**src/rtl/hazard_match_gen_if.sv**
```systemverilog
// Decode-stage inputs and hazard-compare outputs exchanged between the
// pipeline control and the hazard match generator.
interface hazard_match_gen_if #(
    parameter int REG_BITS  = 4,
    parameter int CNT_WIDTH = 16
);
    logic [REG_BITS-1:0]  RA1D;
    logic [REG_BITS-1:0]  RA2D;
    logic [REG_BITS-1:0]  WA3D;
    logic                 RegWriteD;
    logic                 MemtoRegD;
    logic                 LDRstall;
    logic                 FlushE;
    logic                 Match_1E_M;
    logic                 Match_1E_W;
    logic                 Match_2E_M;
    logic                 Match_2E_W;
    logic                 Match_12D_E;
    logic                 RegWriteM;
    logic                 RegWriteW;
    logic                 MemtoRegE;
    logic [CNT_WIDTH-1:0] StallCount;

    modport master (
        output RA1D, RA2D, WA3D, RegWriteD, MemtoRegD, LDRstall, FlushE,
        input  Match_1E_M, Match_1E_W, Match_2E_M, Match_2E_W, Match_12D_E,
        input  RegWriteM, RegWriteW, MemtoRegE, StallCount
    );

    modport slave (
        input  RA1D, RA2D, WA3D, RegWriteD, MemtoRegD, LDRstall, FlushE,
        output Match_1E_M, Match_1E_W, Match_2E_M, Match_2E_W, Match_12D_E,
        output RegWriteM, RegWriteW, MemtoRegE, StallCount
    );
endinterface

```
**src/rtl/hazard_match_gen.sv**
```systemverilog
// Tracks register addresses through E/M/W and produces the address compares
// the hazard unit uses for forwarding and load-use stalls, plus a bubble counter.
module hazard_match_gen #(
    parameter int REG_BITS  = 4,
    parameter int CNT_WIDTH = 16
) (
    input  logic              clk,
    input  logic              reset,
    hazard_match_gen_if.slave hz
);
    localparam logic [REG_BITS-1:0]  PC_ADDR = '1;
    localparam logic [CNT_WIDTH-1:0] CNT_MAX = '1;

    logic [REG_BITS-1:0]  ra1_e_q, ra1_e_d;
    logic [REG_BITS-1:0]  ra2_e_q, ra2_e_d;
    logic [REG_BITS-1:0]  wa3_e_q, wa3_e_d;
    logic                 reg_write_e_q, reg_write_e_d;
    logic                 mem_to_reg_e_q, mem_to_reg_e_d;
    logic [REG_BITS-1:0]  wa3_m_q, wa3_m_d;
    logic                 reg_write_m_q, reg_write_m_d;
    logic [REG_BITS-1:0]  wa3_w_q, wa3_w_d;
    logic                 reg_write_w_q, reg_write_w_d;
    logic [CNT_WIDTH-1:0] stall_cnt_q, stall_cnt_d;
    logic                 bubble;

    assign bubble = hz.LDRstall | hz.FlushE;

    always_comb begin
        ra1_e_d        = hz.RA1D;
        ra2_e_d        = hz.RA2D;
        wa3_e_d        = hz.WA3D;
        reg_write_e_d  = hz.RegWriteD;
        mem_to_reg_e_d = hz.MemtoRegD;
        if (bubble) begin
            ra1_e_d        = '0;
            ra2_e_d        = '0;
            wa3_e_d        = '0;
            reg_write_e_d  = 1'b0;
            mem_to_reg_e_d = 1'b0;
        end
        // M and W always advance; a bubble only replaces what enters E
        wa3_m_d       = wa3_e_q;
        reg_write_m_d = reg_write_e_q;
        wa3_w_d       = wa3_m_q;
        reg_write_w_d = reg_write_m_q;
        stall_cnt_d   = stall_cnt_q;
        if (bubble && (stall_cnt_q != CNT_MAX)) begin
            stall_cnt_d = stall_cnt_q + CNT_WIDTH'(1);
        end
    end

    always_ff @(posedge clk or negedge reset) begin
        if (!reset) begin
            ra1_e_q        <= '0;
            ra2_e_q        <= '0;
            wa3_e_q        <= '0;
            reg_write_e_q  <= 1'b0;
            mem_to_reg_e_q <= 1'b0;
            wa3_m_q        <= '0;
            reg_write_m_q  <= 1'b0;
            wa3_w_q        <= '0;
            reg_write_w_q  <= 1'b0;
            stall_cnt_q    <= '0;
        end else begin
            ra1_e_q        <= ra1_e_d;
            ra2_e_q        <= ra2_e_d;
            wa3_e_q        <= wa3_e_d;
            reg_write_e_q  <= reg_write_e_d;
            mem_to_reg_e_q <= mem_to_reg_e_d;
            wa3_m_q        <= wa3_m_d;
            reg_write_m_q  <= reg_write_m_d;
            wa3_w_q        <= wa3_w_d;
            reg_write_w_q  <= reg_write_w_d;
            stall_cnt_q    <= stall_cnt_d;
        end
    end

    // The PC is never a forwarding source, so an all-ones destination never matches
    assign hz.Match_1E_M  = (wa3_m_q != PC_ADDR) && (ra1_e_q == wa3_m_q);
    assign hz.Match_1E_W  = (wa3_w_q != PC_ADDR) && (ra1_e_q == wa3_w_q);
    assign hz.Match_2E_M  = (wa3_m_q != PC_ADDR) && (ra2_e_q == wa3_m_q);
    assign hz.Match_2E_W  = (wa3_w_q != PC_ADDR) && (ra2_e_q == wa3_w_q);
    assign hz.Match_12D_E = (wa3_e_q != PC_ADDR) &&
                            ((hz.RA1D == wa3_e_q) || (hz.RA2D == wa3_e_q));

    assign hz.RegWriteM  = reg_write_m_q;
    assign hz.RegWriteW  = reg_write_w_q;
    assign hz.MemtoRegE  = mem_to_reg_e_q;
    assign hz.StallCount = stall_cnt_q;
endmodule

```
**src/flat_wrapper.sv**
```systemverilog
// flat-port wrapper written by rule: the top's interface ports become plain ports
module hazard_match_gen_flat 
#(
    parameter int REG_BITS  = 4,
    parameter int CNT_WIDTH = 16
)
  (clk, reset, hz_RA1D, hz_RA2D, hz_WA3D, hz_RegWriteD, hz_MemtoRegD, hz_LDRstall, hz_FlushE, hz_Match_1E_M, hz_Match_1E_W, hz_Match_2E_M, hz_Match_2E_W, hz_Match_12D_E, hz_RegWriteM, hz_RegWriteW, hz_MemtoRegE, hz_StallCount);
  hazard_match_gen_if #(.REG_BITS(REG_BITS), .CNT_WIDTH(CNT_WIDTH)) hz_i ();
  input  logic clk;
  input  logic reset;
  input wire logic [$bits(hz_i.RA1D)-1:0] hz_RA1D;
  input wire logic [$bits(hz_i.RA2D)-1:0] hz_RA2D;
  input wire logic [$bits(hz_i.WA3D)-1:0] hz_WA3D;
  input wire logic [$bits(hz_i.RegWriteD)-1:0] hz_RegWriteD;
  input wire logic [$bits(hz_i.MemtoRegD)-1:0] hz_MemtoRegD;
  input wire logic [$bits(hz_i.LDRstall)-1:0] hz_LDRstall;
  input wire logic [$bits(hz_i.FlushE)-1:0] hz_FlushE;
  output wire logic [$bits(hz_i.Match_1E_M)-1:0] hz_Match_1E_M;
  output wire logic [$bits(hz_i.Match_1E_W)-1:0] hz_Match_1E_W;
  output wire logic [$bits(hz_i.Match_2E_M)-1:0] hz_Match_2E_M;
  output wire logic [$bits(hz_i.Match_2E_W)-1:0] hz_Match_2E_W;
  output wire logic [$bits(hz_i.Match_12D_E)-1:0] hz_Match_12D_E;
  output wire logic [$bits(hz_i.RegWriteM)-1:0] hz_RegWriteM;
  output wire logic [$bits(hz_i.RegWriteW)-1:0] hz_RegWriteW;
  output wire logic [$bits(hz_i.MemtoRegE)-1:0] hz_MemtoRegE;
  output wire logic [$bits(hz_i.StallCount)-1:0] hz_StallCount;
  assign hz_i.RA1D = hz_RA1D;
  assign hz_i.RA2D = hz_RA2D;
  assign hz_i.WA3D = hz_WA3D;
  assign hz_i.RegWriteD = hz_RegWriteD;
  assign hz_i.MemtoRegD = hz_MemtoRegD;
  assign hz_i.LDRstall = hz_LDRstall;
  assign hz_i.FlushE = hz_FlushE;
  assign hz_Match_1E_M = hz_i.Match_1E_M;
  assign hz_Match_1E_W = hz_i.Match_1E_W;
  assign hz_Match_2E_M = hz_i.Match_2E_M;
  assign hz_Match_2E_W = hz_i.Match_2E_W;
  assign hz_Match_12D_E = hz_i.Match_12D_E;
  assign hz_RegWriteM = hz_i.RegWriteM;
  assign hz_RegWriteW = hz_i.RegWriteW;
  assign hz_MemtoRegE = hz_i.MemtoRegE;
  assign hz_StallCount = hz_i.StallCount;
  hazard_match_gen #(.REG_BITS(REG_BITS), .CNT_WIDTH(CNT_WIDTH)) u_core (.clk(clk), .reset(reset), .hz(hz_i));
endmodule
```
**config.mk**
```make
export PLATFORM = asap7
export DESIGN_NAME = hazard_match_gen_flat
export DESIGN_NICKNAME = d
export VERILOG_FILES = /design/src/rtl/hazard_match_gen_if.sv /design/src/rtl/hazard_match_gen.sv /design/src/flat_wrapper.sv
export SDC_FILE = /design/constraint.sdc
export NUM_CORES = 1
export LEC_CHECK = 0
export BUFFER_PORTS_ARGS = -buffer_cell BUFx2_ASAP7_75t_R
export CAP_MARGIN = 0
export CORE_AREA = 1 1 11.9 12.1
export CORNER = TC
export CTS_CLUSTER_SIZE = 14
export DETAILED_ROUTE_END_ITERATION = 16
export DIE_AREA = 0 0 12.9 13.1
export PLACE_DENSITY = 0.39
export SYNTH_ARGS = -nofsm -noshare
export SYNTH_HDL_FRONTEND = slang
export SYNTH_SLANG_ARGS = --single-unit
```
**constraint.sdc**
```tcl
# times in ps, capacitances in fF
create_clock -name clk -period 309 [get_ports clk]
set_input_delay 30.9 -clock clk [delete_from_list [all_inputs] [get_ports clk]]
set_output_delay 30.9 -clock clk [all_outputs]
set_load 1 [all_outputs]
```
==> results of run 1 <==
[logic make-up after synthesis]
group                     Yosys count  share of synthesized area
AOI/OAI and AO/OA                  14                     0.0525
xor gates and xnor gates           32                      0.179
buffers and inverters              33                     0.0565
DFF                                40                      0.525
other                               1                    0.00151
and+or+nand+nor                    56                      0.186
[flip-flops by register name, summed over array words and instances, names as in the netlist]
signal	count
u_core.hz.StallCount	16
u_core.reg_write_e_q	1
u_core.hz.MemtoRegE	1
u_core.wa3_m_q	4
u_core.ra2_e_q	4
u_core.wa3_e_q	4
u_core.hz.RegWriteM	1
u_core.wa3_w_q	4
u_core.ra1_e_q	4
u_core.hz.RegWriteW	1
[synthesized netlist by cell type]
master	count	area, um2
AO21x1_ASAP7_75t_R	6	0.525
OR3x2_ASAP7_75t_R	1	0.102
AND5x1_ASAP7_75t_R	3	0.350
NOR3x1_ASAP7_75t_R	2	0.321
XOR2x2_ASAP7_75t_R	8	1.28
BUFx6f_ASAP7_75t_R	1	0.146
OR3x1_ASAP7_75t_R	7	0.612
INVx1_ASAP7_75t_R	29	1.27
TIEHIx1_ASAP7_75t_R	1	0.0437
OR2x2_ASAP7_75t_R	3	0.262
AOI21x1_ASAP7_75t_R	1	0.117
AOI211x1_ASAP7_75t_R	2	0.350
OR4x1_ASAP7_75t_R	12	1.22
NAND2x1_ASAP7_75t_R	3	0.262
NOR2x1_ASAP7_75t_R	5	0.437
AND2x2_ASAP7_75t_R	16	1.40
DFFASRHQNx1_ASAP7_75t_R	40	15.2
OA21x2_ASAP7_75t_R	4	0.408
XNOR2x2_ASAP7_75t_R	22	3.53
XNOR2x1_ASAP7_75t_R	2	0.350
BUFx2_ASAP7_75t_R	3	0.219
AND3x1_ASAP7_75t_R	1	0.0875
AND4x1_ASAP7_75t_R	3	0.306
OAI21x1_ASAP7_75t_R	1	0.117
[layout by cell type, fill, tap and decap left out, types with 2 or more instances in the layout]
master and n:
DFFASRHQNx1_ASAP7_75t_R 40, OR3x1_ASAP7_75t_R 7, AND5x1_ASAP7_75t_R 3, NAND2x1_ASAP7_75t_R 3, AND2x2_ASAP7_75t_R 16, XNOR2x1_ASAP7_75t_R 2, BUFx2_ASAP7_75t_R 55, BUFx4_ASAP7_75t_R 5
XOR2x2_ASAP7_75t_R 8, OA21x2_ASAP7_75t_R 4, OR4x1_ASAP7_75t_R 12, AOI211x1_ASAP7_75t_R 2, AND4x1_ASAP7_75t_R 3, NOR3x1_ASAP7_75t_R 2, INVx1_ASAP7_75t_R 29, OR2x2_ASAP7_75t_R 3
TIEHIx1_ASAP7_75t_R 40, XNOR2x2_ASAP7_75t_R 22, NOR2x1_ASAP7_75t_R 5, AO21x1_ASAP7_75t_R 6, BUFx3_ASAP7_75t_R 4
[power by group]
part           switching [mW]  total (mW)  internal (mW)
combinational          0.0629       0.149         0.0863
sequential             0.0217       0.168          0.146
clock                  0.0544       0.100         0.0458
total                   0.139       0.417          0.278
[final cells by class]
class                           instances  area share
Clock buffer                            6      0.0189
Timing Repair Buffer                   59       0.115
Tap cell                               80      0.0617
Clock inverter                          2     0.00424
Tie cell                               40      0.0463
Inverter                               29      0.0336
Sequential cell                        40       0.401
Multi-Input combinational cell        102       0.319
[per-stage QoR]
step                      power, mW  cells  hold slack [ps]
after floorplan               0.268    215             9.74
after global placement        0.320    336             46.8
after detailed placement      0.320    336             46.9
after CTS                     0.423    358             5.90
after global routing          0.437    358             2.93
final                         0.417    358             2.29
[how the worst min path moves through the flow]
stage,cells past startpoint,to
2_1_floorplan,0,u_core.hz.MemtoRegE
3_3_place_gp,1,u_core.hz.RegWriteM
3_5_place_dp,1,u_core.hz.RegWriteM
4_1_cts,3,u_core.reg_write_e_q
5_1_grt,3,u_core.reg_write_e_q
6_report,1,u_core.hz.StallCount[3]
[layer usage]
layer | GRT usage | part of all wire | up-vias
M2 | 0.0923 | 0.40 | 989
M5 | 0.0117 | 0.037 | 0
M3 | 0.0876 | 0.50 | 58
M1 | - | - | 718
M7 | 0 | 0 | -
M6 | 0 | 0 | 0
M4 | 0.0187 | 0.065 | 23
==> metrics.txt, run 1 <==
# TYPE chip_impl_metric gauge
chip_impl_info{name="status",value="complete, no violations"} 1
chip_impl_metric{name="critical_path_arrival",unit="ps"} 253
chip_impl_metric{name="reg2regPathDepth",unit=""} 4
chip_impl_metric{name="die_area",unit="um2"} 169
chip_impl_metric{name="ant_nets",unit=""} 0
chip_impl_metric{name="std_cell_rows",unit=""} 40
chip_impl_info{name="critical_path.startpoint_type",value="flop"} 1
chip_impl_metric{name="maximum_number_of_pins_on_one_net_before_global_route_repair",unit=""} 41
chip_impl_info{name="crit_family",value="flip-flops"} 1
chip_impl_metric{name="clock_tree.htree_level_count",unit=""} 2
chip_impl_metric{name="mappedNetlistArea",unit="um2"} 28.9
chip_impl_metric{name="placement.setup.worst_slack",unit="ps"} 36.6
chip_impl_info{name="r2r_end",value="u_core.hz.StallCount[13]"} 1
chip_impl_metric{name="grt_pass1_wl",unit="um"} 904
chip_impl_metric{name="cts_post_setup_buffers_inserted",unit=""} 0
chip_impl_metric{name="pre_antenna_drt_iters",unit=""} 2
chip_impl_metric{name="finalWorstSetupSlack",unit="ps"} 24.8
chip_impl_metric{name="number_of_buffers_created_by_cts",unit=""} 5
chip_impl_metric{name="placeableCoreArea",unit="um2"} 117
chip_impl_metric{name="regToRegSetupSlack",unit="ps"} 40
chip_impl_info{name="cp-end-kind",value="output port"} 1
chip_impl_metric{name="clock_sink_count",unit=""} 40
chip_impl_metric{name="route.detailed.drc",unit=""} 0
chip_impl_metric{name="max_stage_delay",unit="ps"} 82
chip_impl_metric{name="wl_m3",unit="um"} 280
chip_impl_metric{name="weighted_congestion_reported_at_the_end_of_routability_driven_placement",unit=""} 0.498
chip_impl_metric{name="mean_area_per_synthesized_cell",unit="um2"} 0.164
chip_impl_metric{name="m4RoutedLength",unit="um"} 37
chip_impl_metric{name="vias_in_the_first_global_route",unit=""} 1855
chip_impl_metric{name="floorplan.initialDensity",unit=""} 0.246
chip_impl_metric{name="post-route-cell-area",unit="um2"} 37.8
chip_impl_metric{name="final_hold_viol_count",unit=""} 0
chip_impl_info{name="timing.critical_path.from",value="u_core.wa3_m_q[2]"} 1
chip_impl_info{name="cts-root-buf",value="BUFx4_ASAP7_75t_R"} 1
chip_impl_metric{name="crit_required",unit="ps"} 278
chip_impl_metric{name="multi_input_area",unit="um2"} 12.0
chip_impl_metric{name="ys_warn_count",unit=""} 1
chip_impl_metric{name="powerDensity",unit="nW/um2"} 11000
chip_impl_metric{name="share_of_synthesized_area_occupied_by_flip_flops_and_latches",unit=""} 0.525
chip_impl_metric{name="path_clk_slew",unit="ps"} 26
chip_impl_metric{name="finalCriticalPeriod",unit="ps"} 284
chip_impl_metric{name="height_of_the_die",unit="um"} 13.1
chip_impl_info{name="critPathKind",value="flop to output port"} 1
chip_impl_metric{name="timing.critical_path.buf_inv",unit=""} 1
chip_impl_metric{name="congestion_overflow_gr",unit=""} 0
chip_impl_metric{name="filler_cell_count",unit=""} 599
chip_impl_metric{name="total_leakage_power",unit="nW"} 23.3
chip_impl_metric{name="portBuffers",unit=""} 41
chip_impl_metric{name="drt_iter0_markers",unit=""} 59
chip_impl_info{name="crit_path_cell_trace",value="OR3x1 -> AND3x1 -> AO21x1 -> AND4x1 -> BUFx2"} 1
chip_impl_metric{name="post-dp-hpwl",unit="um"} 424
chip_impl_metric{name="dieWidth",unit="um"} 12.9
chip_impl_metric{name="worst-slew-pin-transition",unit="ps"} 184
chip_impl_metric{name="avgViaCountPerCell",unit=""} 4.99
chip_impl_metric{name="fmax",unit="MHz"} 3520
chip_impl_metric{name="areaGrowthSynthToFinish",unit="%"} 30.8
chip_impl_metric{name="postRouteWirelength",unit="um"} 565
chip_impl_metric{name="synth.distinct_cells",unit=""} 24
chip_impl_metric{name="drt-m2-wl",unit="um"} 226
chip_impl_metric{name="finalCoreUtilization",unit=""} 0.322
chip_impl_info{name="worst_r2r_start",value="u_core.hz.StallCount[1]"} 1
chip_impl_metric{name="ff_latch_area",unit="um2"} 15.2
chip_impl_metric{name="route.vias.total",unit=""} 1788
chip_impl_metric{name="design.final.nets",unit=""} 295
chip_impl_metric{name="floorplan.io_pins",unit=""} 42
chip_impl_metric{name="critical_path_peak_fanout",unit=""} 5
chip_impl_metric{name="cp.depth",unit=""} 5
chip_impl_metric{name="setup_viol",unit=""} 0
chip_impl_metric{name="gr-usage-all-layers",unit=""} 0.0429
chip_impl_metric{name="worst_clk_skew",unit="ps"} 3.50
chip_impl_metric{name="postCtsHoldBufs",unit=""} 14
chip_impl_info{name="rsz0062_at_grt",value="false"} 1
chip_impl_metric{name="num_antenna_cells",unit=""} 0
chip_impl_info{name="crit_path_end",value="hz_Match_1E_M"} 1
chip_impl_metric{name="ctsResizeCount",unit=""} 0
chip_impl_metric{name="placement.cell_area",unit="um2"} 35.9
chip_impl_metric{name="timing.max_cap.violations",unit=""} 0
chip_impl_metric{name="power.ir.vdd_worst",unit="V"} 0.00236
chip_impl_metric{name="slew-limit-headroom",unit=""} 0.425
chip_impl_metric{name="period_share",unit=""} 0.920
chip_impl_metric{name="setup-tns-final",unit="ps"} 0
chip_impl_info{name="crit_slowest_cell",value="DFFASRHQNx1_ASAP7_75t_R"} 1
chip_impl_metric{name="postSynthRegisterBits",unit=""} 40
chip_impl_info{name="cts_tree",value="built"} 1
chip_impl_metric{name="cts_max_path_buffers",unit=""} 2
chip_impl_metric{name="clk-insertion-delay-late",unit="ps"} 57
chip_impl_metric{name="wire_per_inst",unit="um"} 1.58
chip_impl_metric{name="count_of_pins_over_their_slew_limit",unit=""} 0
chip_impl_metric{name="synthesis.instances",unit=""} 176
chip_impl_metric{name="final_layout_size_suffix_gt1_frac",unit=""} 0.435
chip_impl_info{name="path_type_of_the_worst_min_delay_path",value="input pin to asynchronous set/reset pin"} 1
No activity file was read; power rests on OpenSTA's default activity.
==> run 2: changes to the inputs <==
--- a/config.mk
+++ b/config.mk
@@ -12,7 +12,7 @@
 export CTS_CLUSTER_SIZE = 14
 export DETAILED_ROUTE_END_ITERATION = 16
 export DIE_AREA = 0 0 12.9 13.1
-export PLACE_DENSITY = 0.39
+export PLACE_DENSITY = 0.47
 export SYNTH_ARGS = -nofsm -noshare
 export SYNTH_HDL_FRONTEND = slang
 export SYNTH_SLANG_ARGS = --single-unit
==> run 2 against run 1 <==
Wire length decreased by 5.8%. Clock power decreased by 5%. Cell count unchanged. Worst setup slack improved by 3.3 ps. Flip-flop and latch count unchanged. Utilization about the same. Die area unchanged. Largest power group unchanged.
==> metrics.txt, run 2 (synthesis results as in run 1) <==
# TYPE chip_impl_metric gauge
chip_impl_metric{name="clock_tree.htree_level_count",unit=""} 2
chip_impl_info{name="critical_path.startpoint_type",value="flop"} 1
chip_impl_metric{name="number_of_buffers_created_by_cts",unit=""} 5
chip_impl_metric{name="num_antenna_cells",unit=""} 0
chip_impl_metric{name="use_m4",unit=""} 0.0180
chip_impl_metric{name="setup_viol",unit=""} 0
chip_impl_metric{name="vias_in_the_first_global_route",unit=""} 1881
chip_impl_metric{name="numPlacedInstances",unit=""} 336
chip_impl_metric{name="ant_nets",unit=""} 0
chip_impl_metric{name="post-dp-hpwl",unit="um"} 411
chip_impl_metric{name="floorplan.initialDensity",unit=""} 0.246
chip_impl_metric{name="slew-limit-headroom",unit=""} 0.441
chip_impl_metric{name="route.detailed.drc",unit=""} 0
chip_impl_metric{name="design.final.nets",unit=""} 295
chip_impl_metric{name="path_clk_slew",unit="ps"} 23
chip_impl_info{name="cts_tree",value="built"} 1
chip_impl_metric{name="ff_latch_area",unit="um2"} 15.2
chip_impl_metric{name="areaGrowthSynthToFinish",unit="%"} 30.7
chip_impl_info{name="global_route.peak_usage_layer",value="M3"} 1
chip_impl_metric{name="height_of_the_die",unit="um"} 13.1
chip_impl_metric{name="grtUsagem3",unit=""} 0.0870
chip_impl_metric{name="powerDensity",unit="nW/um2"} 10900
chip_impl_metric{name="placeableCoreArea",unit="um2"} 117
chip_impl_metric{name="worst-slew-pin-transition",unit="ps"} 179
chip_impl_metric{name="gr-usage-all-layers",unit=""} 0.0405
chip_impl_metric{name="multi_input_area",unit="um2"} 12.0
chip_impl_info{name="highest_count_cells_in_the_layout_ignoring_fill_and_taps",value="BUFx2_ASAP7_75t_R, DFFASRHQNx1_ASAP7_75t_R, TIEHIx1_ASAP7_75t_R"} 1
chip_impl_info{name="status",value="complete, no violations"} 1
chip_impl_metric{name="clock_sink_count",unit=""} 40
chip_impl_metric{name="count_of_pins_over_their_slew_limit",unit=""} 0
chip_impl_metric{name="finalCoreUtilization",unit=""} 0.322
chip_impl_metric{name="avgViaCountPerCell",unit=""} 5.04
chip_impl_metric{name="dieWidth",unit="um"} 12.9
chip_impl_metric{name="filler_cell_count",unit=""} 594
chip_impl_metric{name="setup-tns-final",unit="ps"} 0
chip_impl_metric{name="timing.max_cap.violations",unit=""} 0
chip_impl_metric{name="portBuffers",unit=""} 41
chip_impl_metric{name="cts_post_setup_buffers_inserted",unit=""} 0
chip_impl_metric{name="weighted_congestion_reported_at_the_end_of_routability_driven_placement",unit=""} 0.508
chip_impl_metric{name="die_area",unit="um2"} 169
chip_impl_metric{name="floorplan.io_pins",unit=""} 42
chip_impl_info{name="critPathKind",value="flop to output port"} 1
chip_impl_metric{name="total_leakage_power",unit="nW"} 23.2
chip_impl_metric{name="finalCriticalPeriod",unit="ps"} 281
chip_impl_metric{name="crit_required",unit="ps"} 278
chip_impl_metric{name="drt-m2-wl",unit="um"} 192
chip_impl_metric{name="power.ir.vdd_worst",unit="V"} 0.00271
chip_impl_metric{name="drt_iter0_markers",unit=""} 56
chip_impl_metric{name="wire_per_inst",unit="um"} 1.49
chip_impl_metric{name="grt_pass1_wl",unit="um"} 863
chip_impl_metric{name="final_standard_cell_count_with_taps_included_and_fillers_excluded",unit=""} 358
chip_impl_metric{name="wl_m3",unit="um"} 278
chip_impl_metric{name="cts_max_path_buffers",unit=""} 2
chip_impl_metric{name="pre_antenna_drt_iters",unit=""} 2
chip_impl_metric{name="std_cell_rows",unit=""} 40
chip_impl_metric{name="worst_clk_skew",unit="ps"} 3.19
chip_impl_metric{name="m4RoutedLength",unit="um"} 44
chip_impl_metric{name="fmax",unit="MHz"} 3560
chip_impl_info{name="rsz0062_at_grt",value="false"} 1
chip_impl_metric{name="period_share",unit=""} 0.909
chip_impl_metric{name="clk-insertion-delay-late",unit="ps"} 56
chip_impl_metric{name="postRouteWirelength",unit="um"} 532
chip_impl_info{name="cp-end-kind",value="output port"} 1
chip_impl_metric{name="reg2regPathDepth",unit=""} 4
chip_impl_metric{name="final_hold_viol_count",unit=""} 0
chip_impl_info{name="path_type_of_the_worst_min_delay_path",value="input pin to asynchronous set/reset pin"} 1
chip_impl_metric{name="critical_path_peak_fanout",unit=""} 5
chip_impl_metric{name="maximum_number_of_pins_on_one_net_before_global_route_repair",unit=""} 41
chip_impl_metric{name="placement.setup.worst_slack",unit="ps"} 38.0
chip_impl_metric{name="final_layout_size_suffix_gt1_frac",unit=""} 0.435
chip_impl_metric{name="route.vias.total",unit=""} 1806
chip_impl_metric{name="max_ffs_per_register",unit=""} 16
chip_impl_metric{name="critical_path_arrival",unit="ps"} 250
chip_impl_metric{name="congestion_overflow_gr",unit=""} 0
chip_impl_metric{name="grtUsagem2",unit=""} 0.0810
chip_impl_info{name="cts-root-buf",value="BUFx4_ASAP7_75t_R"} 1
chip_impl_info{name="layout_commonest_cell",value="BUFx2_ASAP7_75t_R"} 1
chip_impl_metric{name="finalWorstSetupSlack",unit="ps"} 28.2
run 2: repair_timing:
action	4_1_cts	5_1_grt
endpoints found under the hold margin	14	0
gates resized for setup	0	0
hold buffers	14	0
run 2: power by group:
group          switching, mW  internal [mW]  leakage [nW]  total [mW]
clock network         0.0498         0.0448          1.01      0.0946
registers             0.0213          0.146          6.47       0.168
logic                 0.0628         0.0863          15.8       0.149
total                  0.134          0.278          23.2       0.411
run 2: final cells by class:
type | count | share of cell area
Tap cell | 80 | 0.0618
Clock buffer | 7 | 0.0201
Inverter | 29 | 0.0336
Tie cell | 40 | 0.0463
Multi-Input combinational cell | 102 | 0.319
Timing Repair Buffer | 59 | 0.115
Sequential cell | 40 | 0.402
Clock inverter | 1 | 0.00232
run 2: path summary, 6_finish.rpt:
path	start	to	slack, ps
min in group clk	hz_MemtoRegD	u_core.hz.MemtoRegE	8
min	reset	u_core.hz.StallCount[4]	4
max	u_core.wa3_m_q[1]	hz_Match_1E_M	28
max reg2reg	u_core.hz.StallCount[1]	u_core.hz.StallCount[13]	42
min reg2reg	u_core.reg_write_e_q	u_core.hz.RegWriteM	46
max in group asynchronous	reset	u_core.wa3_m_q[1]	267
run 2: per-layer routing:
metal | part of all wire | vias to the layer above
M1 | - | 717
M2 | 0.36 | 976
M3 | 0.52 | 92
M4 | 0.083 | 21
M5 | 0.032 | 0
M6 | 0 | 0
M7 | 0 | -
run 2: metrics by stage:
stage	hold slack (ps)	power, mW	cell area (um2)
after floorplan	9.74	0.268	30.6
after global placement	46.9	0.319	35.9
final	4.39	0.411	37.8
after detailed placement	46.9	0.319	35.9
after global routing	4.82	0.431	37.8
after CTS	8.06	0.418	37.8
run 2: critical path, cell delays in order (launching register included):
cell                     delay, ps
DFFASRHQNx1_ASAP7_75t_R         80
OR3x1_ASAP7_75t_R               38
AND3x1_ASAP7_75t_R              18
AO21x1_ASAP7_75t_R              21
AND4x1_ASAP7_75t_R              18
BUFx2_ASAP7_75t_R               19
==> run 3: changes to the inputs <==
--- a/config.mk
+++ b/config.mk
@@ -7,12 +7,14 @@
 export LEC_CHECK = 0
 export BUFFER_PORTS_ARGS = -buffer_cell BUFx2_ASAP7_75t_R
 export CAP_MARGIN = 0
-export CORE_AREA = 1 1 11.9 12.1
+export CELL_PAD_IN_SITES_DETAIL_PLACEMENT = 1
+export CELL_PAD_IN_SITES_GLOBAL_PLACEMENT = 1
+export CORE_AREA = 1 1 9.2 9.4
 export CORNER = TC
 export CTS_CLUSTER_SIZE = 14
 export DETAILED_ROUTE_END_ITERATION = 16
-export DIE_AREA = 0 0 12.9 13.1
-export PLACE_DENSITY = 0.47
+export DIE_AREA = 0 0 10.2 10.4
+export PLACE_DENSITY = 0.82
 export SYNTH_ARGS = -nofsm -noshare
 export SYNTH_HDL_FRONTEND = slang
 export SYNTH_SLANG_ARGS = --single-unit
==> run 3 against run 2 <==
Maximum frequency decreased by 1.8%. First-iteration DRC count increased by 29%. Cell count decreased by 5.9%. Non-clock buffer count down 1. Sequential share of layout area is 0.61 points higher. Register-to-register slack got worse by 19 ps. Global-route usage up 2.4 points. Clock skew increased by 1.9 ps. Largest cell class unchanged.
==> metrics.txt, run 3 (synthesis results as in run 1) <==
# TYPE chip_impl_metric gauge
chip_impl_info{name="status",value="complete, no violations"} 1
chip_impl_metric{name="period_share",unit=""} 0.926
chip_impl_metric{name="die_area",unit="um2"} 106
chip_impl_metric{name="placeableCoreArea",unit="um2"} 66.0
chip_impl_metric{name="fmax",unit="MHz"} 3500
chip_impl_info{name="highest_count_cells_in_the_layout_ignoring_fill_and_taps",value="BUFx2_ASAP7_75t_R, DFFASRHQNx1_ASAP7_75t_R, TIEHIx1_ASAP7_75t_R"} 1
chip_impl_metric{name="num_antenna_cells",unit=""} 0
chip_impl_metric{name="final_standard_cell_count_with_taps_included_and_fillers_excluded",unit=""} 337
chip_impl_metric{name="wire_per_inst",unit="um"} 1.56
chip_impl_metric{name="final_hold_viol_count",unit=""} 0
chip_impl_metric{name="postRouteWirelength",unit="um"} 527
chip_impl_metric{name="cts_post_setup_buffers_inserted",unit=""} 0
chip_impl_metric{name="timing.max_cap.violations",unit=""} 0
chip_impl_metric{name="slew-limit-headroom",unit=""} 0.459
chip_impl_metric{name="ant_nets",unit=""} 0
chip_impl_info{name="cp-end-kind",value="flop"} 1
chip_impl_metric{name="clk-insertion-delay-late",unit="ps"} 54
chip_impl_metric{name="weighted_congestion_reported_at_the_end_of_routability_driven_placement",unit=""} 0.496
chip_impl_metric{name="maximum_number_of_pins_on_one_net_before_global_route_repair",unit=""} 41
chip_impl_metric{name="route.detailed.drc",unit=""} 0
chip_impl_info{name="cts_tree",value="built"} 1
chip_impl_metric{name="vias_in_the_first_global_route",unit=""} 1917
chip_impl_metric{name="power.ir.vdd_worst",unit="V"} 0.00253
chip_impl_metric{name="route.vias.total",unit=""} 1869
chip_impl_metric{name="portBuffers",unit=""} 41
chip_impl_metric{name="floorplan.io_pins",unit=""} 42
chip_impl_info{name="critical_path.startpoint_type",value="flop"} 1
chip_impl_metric{name="floorplan.initialDensity",unit=""} 0.437
chip_impl_metric{name="total_leakage_power",unit="nW"} 23.3
chip_impl_metric{name="finalCriticalPeriod",unit="ps"} 286
chip_impl_metric{name="clock_sink_count",unit=""} 40
chip_impl_metric{name="count_of_pins_over_their_slew_limit",unit=""} 0
chip_impl_metric{name="power.total",unit="mW"} 0.418
chip_impl_metric{name="design.final.nets",unit=""} 294
chip_impl_metric{name="wl_m3",unit="um"} 285
chip_impl_metric{name="grt_pass1_wl",unit="um"} 863
chip_impl_metric{name="finalCoreUtilization",unit=""} 0.563
chip_impl_metric{name="hold-worst-slack",unit="ps"} 4.11
chip_impl_metric{name="std_cell_rows",unit=""} 30
chip_impl_metric{name="worst-slew-pin-transition",unit="ps"} 173
chip_impl_metric{name="clock_tree.htree_level_count",unit=""} 2
chip_impl_metric{name="dieWidth",unit="um"} 10.2
chip_impl_metric{name="max_ffs_per_register",unit=""} 16
chip_impl_metric{name="final_layout_size_suffix_gt1_frac",unit=""} 0.433
chip_impl_metric{name="critical_path_arrival",unit="ps"} 321
chip_impl_metric{name="avgViaCountPerCell",unit=""} 5.55
chip_impl_metric{name="setup_viol",unit=""} 0
chip_impl_metric{name="path_clk_slew",unit="ps"} 34
chip_impl_info{name="crit_family",value="simple AND/OR/NAND/NOR gates"} 1
chip_impl_info{name="timing.critical_path.mode_cell",value="OR4x1_ASAP7_75t_R"} 1
chip_impl_metric{name="numPlacedInstances",unit=""} 315
chip_impl_metric{name="max_stage_delay",unit="ps"} 78
chip_impl_metric{name="number_of_buffers_created_by_cts",unit=""} 5
chip_impl_info{name="layout_commonest_cell",value="BUFx2_ASAP7_75t_R"} 1
chip_impl_info{name="crit_slowest_cell",value="DFFASRHQNx1_ASAP7_75t_R"} 1
chip_impl_metric{name="crit_required",unit="ps"} 344
chip_impl_metric{name="pre_antenna_drt_iters",unit=""} 2
chip_impl_metric{name="worst_clk_skew",unit="ps"} 5.08
chip_impl_info{name="cts-root-buf",value="BUFx2_ASAP7_75t_R"} 1
chip_impl_metric{name="filler_cell_count",unit=""} 475
chip_impl_metric{name="setup-tns-final",unit="ps"} 0
chip_impl_metric{name="post-dp-hpwl",unit="um"} 408
chip_impl_metric{name="m4RoutedLength",unit="um"} 45
chip_impl_metric{name="powerDensity",unit="nW/um2"} 11200
chip_impl_metric{name="drt_iter0_markers",unit=""} 72
chip_impl_metric{name="timing.critical_path.buf_inv",unit=""} 0
chip_impl_metric{name="critical_path_peak_fanout",unit=""} 8
chip_impl_metric{name="height_of_the_die",unit="um"} 10.4
chip_impl_info{name="critPathKind",value="flop to flop"} 1
chip_impl_info{name="path_type_of_the_worst_min_delay_path",value="input pin to asynchronous set/reset pin"} 1
chip_impl_info{name="crit_path_cell_trace",value="OR3x2 -> OR4x1 -> OR4x1 -> AOI21x1"} 1
chip_impl_info{name="rsz0062_at_grt",value="false"} 1
chip_impl_metric{name="congestion_overflow_gr",unit=""} 0
chip_impl_metric{name="gr-usage-all-layers",unit=""} 0.0648
chip_impl_metric{name="areaGrowthSynthToFinish",unit="%"} 28.8
chip_impl_metric{name="cts_max_path_buffers",unit=""} 2
chip_impl_metric{name="drt-m2-wl",unit="um"} 174
==> run 3: timing repair <==
action / CTS / global route
gates resized for setup: 0 / 0
hold endpoints to repair: 14 / 0
hold buffers: 14 / 0
==> run 3: cell type report <==
cell class / instances / area [um2] / area share
clock buffers: 8 / 0.948 / 0.0255
multi-input cells: 102 / 12.0 / 0.324
repair buffers: 58 / 4.27 / 0.115
well taps: 60 / 1.75 / 0.0470
tie cells: 40 / 1.75 / 0.0470
inverters: 29 / 1.27 / 0.0341
flip-flops and latches: 40 / 15.2 / 0.408
==> run 3: worst paths after layout <==
| kind | cells past startpoint | from | slack (ps) | to |
|---|---|---|---|---|
| worst max-delay path | 4 | u_core.hz.StallCount[0] | 23 | u_core.hz.StallCount[13] |
| worst min-delay path | 1 | reset | 4 | u_core.wa3_w_q[0] |
| worst max register to register | 4 | u_core.hz.StallCount[0] | 23 | u_core.hz.StallCount[13] |
| worst min register to register | 1 | u_core.reg_write_e_q | 45 | u_core.hz.RegWriteM |
| max in group asynchronous | 1 | reset | 268 | u_core.hz.StallCount[7] |
| min in group clk | 3 | hz_RegWriteD | 6 | u_core.reg_write_e_q |
==> run 3: stage by stage <==
| step | setup WS, ps | area [um2] |
|---|---|---|
| floorplan | 46.3 | 30.6 |
| global placement | 30.4 | 35.2 |
| detailed placement | 25.1 | 35.2 |
| CTS | 24.2 | 37.2 |
| global route | 15.3 | 37.2 |
| finish | 22.9 | 37.2 |
==> run 3: where the power goes <==
part	switching [mW]	internal, mW
Sequential	0.0222	0.146
Clock	0.0482	0.0543
Combinational	0.0629	0.0845
Total	0.133	0.285
==> run 3: routing by layer <==
metal	GRT usage	share of wire	vias to the layer above
M2	0.126	0.33	1036
M5	0.0227	0.042	0
M6	0	0	0
M7	0	0	-
M4	0.0271	0.085	23
M3	0.140	0.54	94
M1	-	-	716
==> run 3: worst reg2reg max path, stage by stage (launching register included) <==
cell,delay (ps)
DFFASRHQNx1_ASAP7_75t_R,78
OR3x2_ASAP7_75t_R,53
OR4x1_ASAP7_75t_R,70
OR4x1_ASAP7_75t_R,53
AOI21x1_ASAP7_75t_R,14
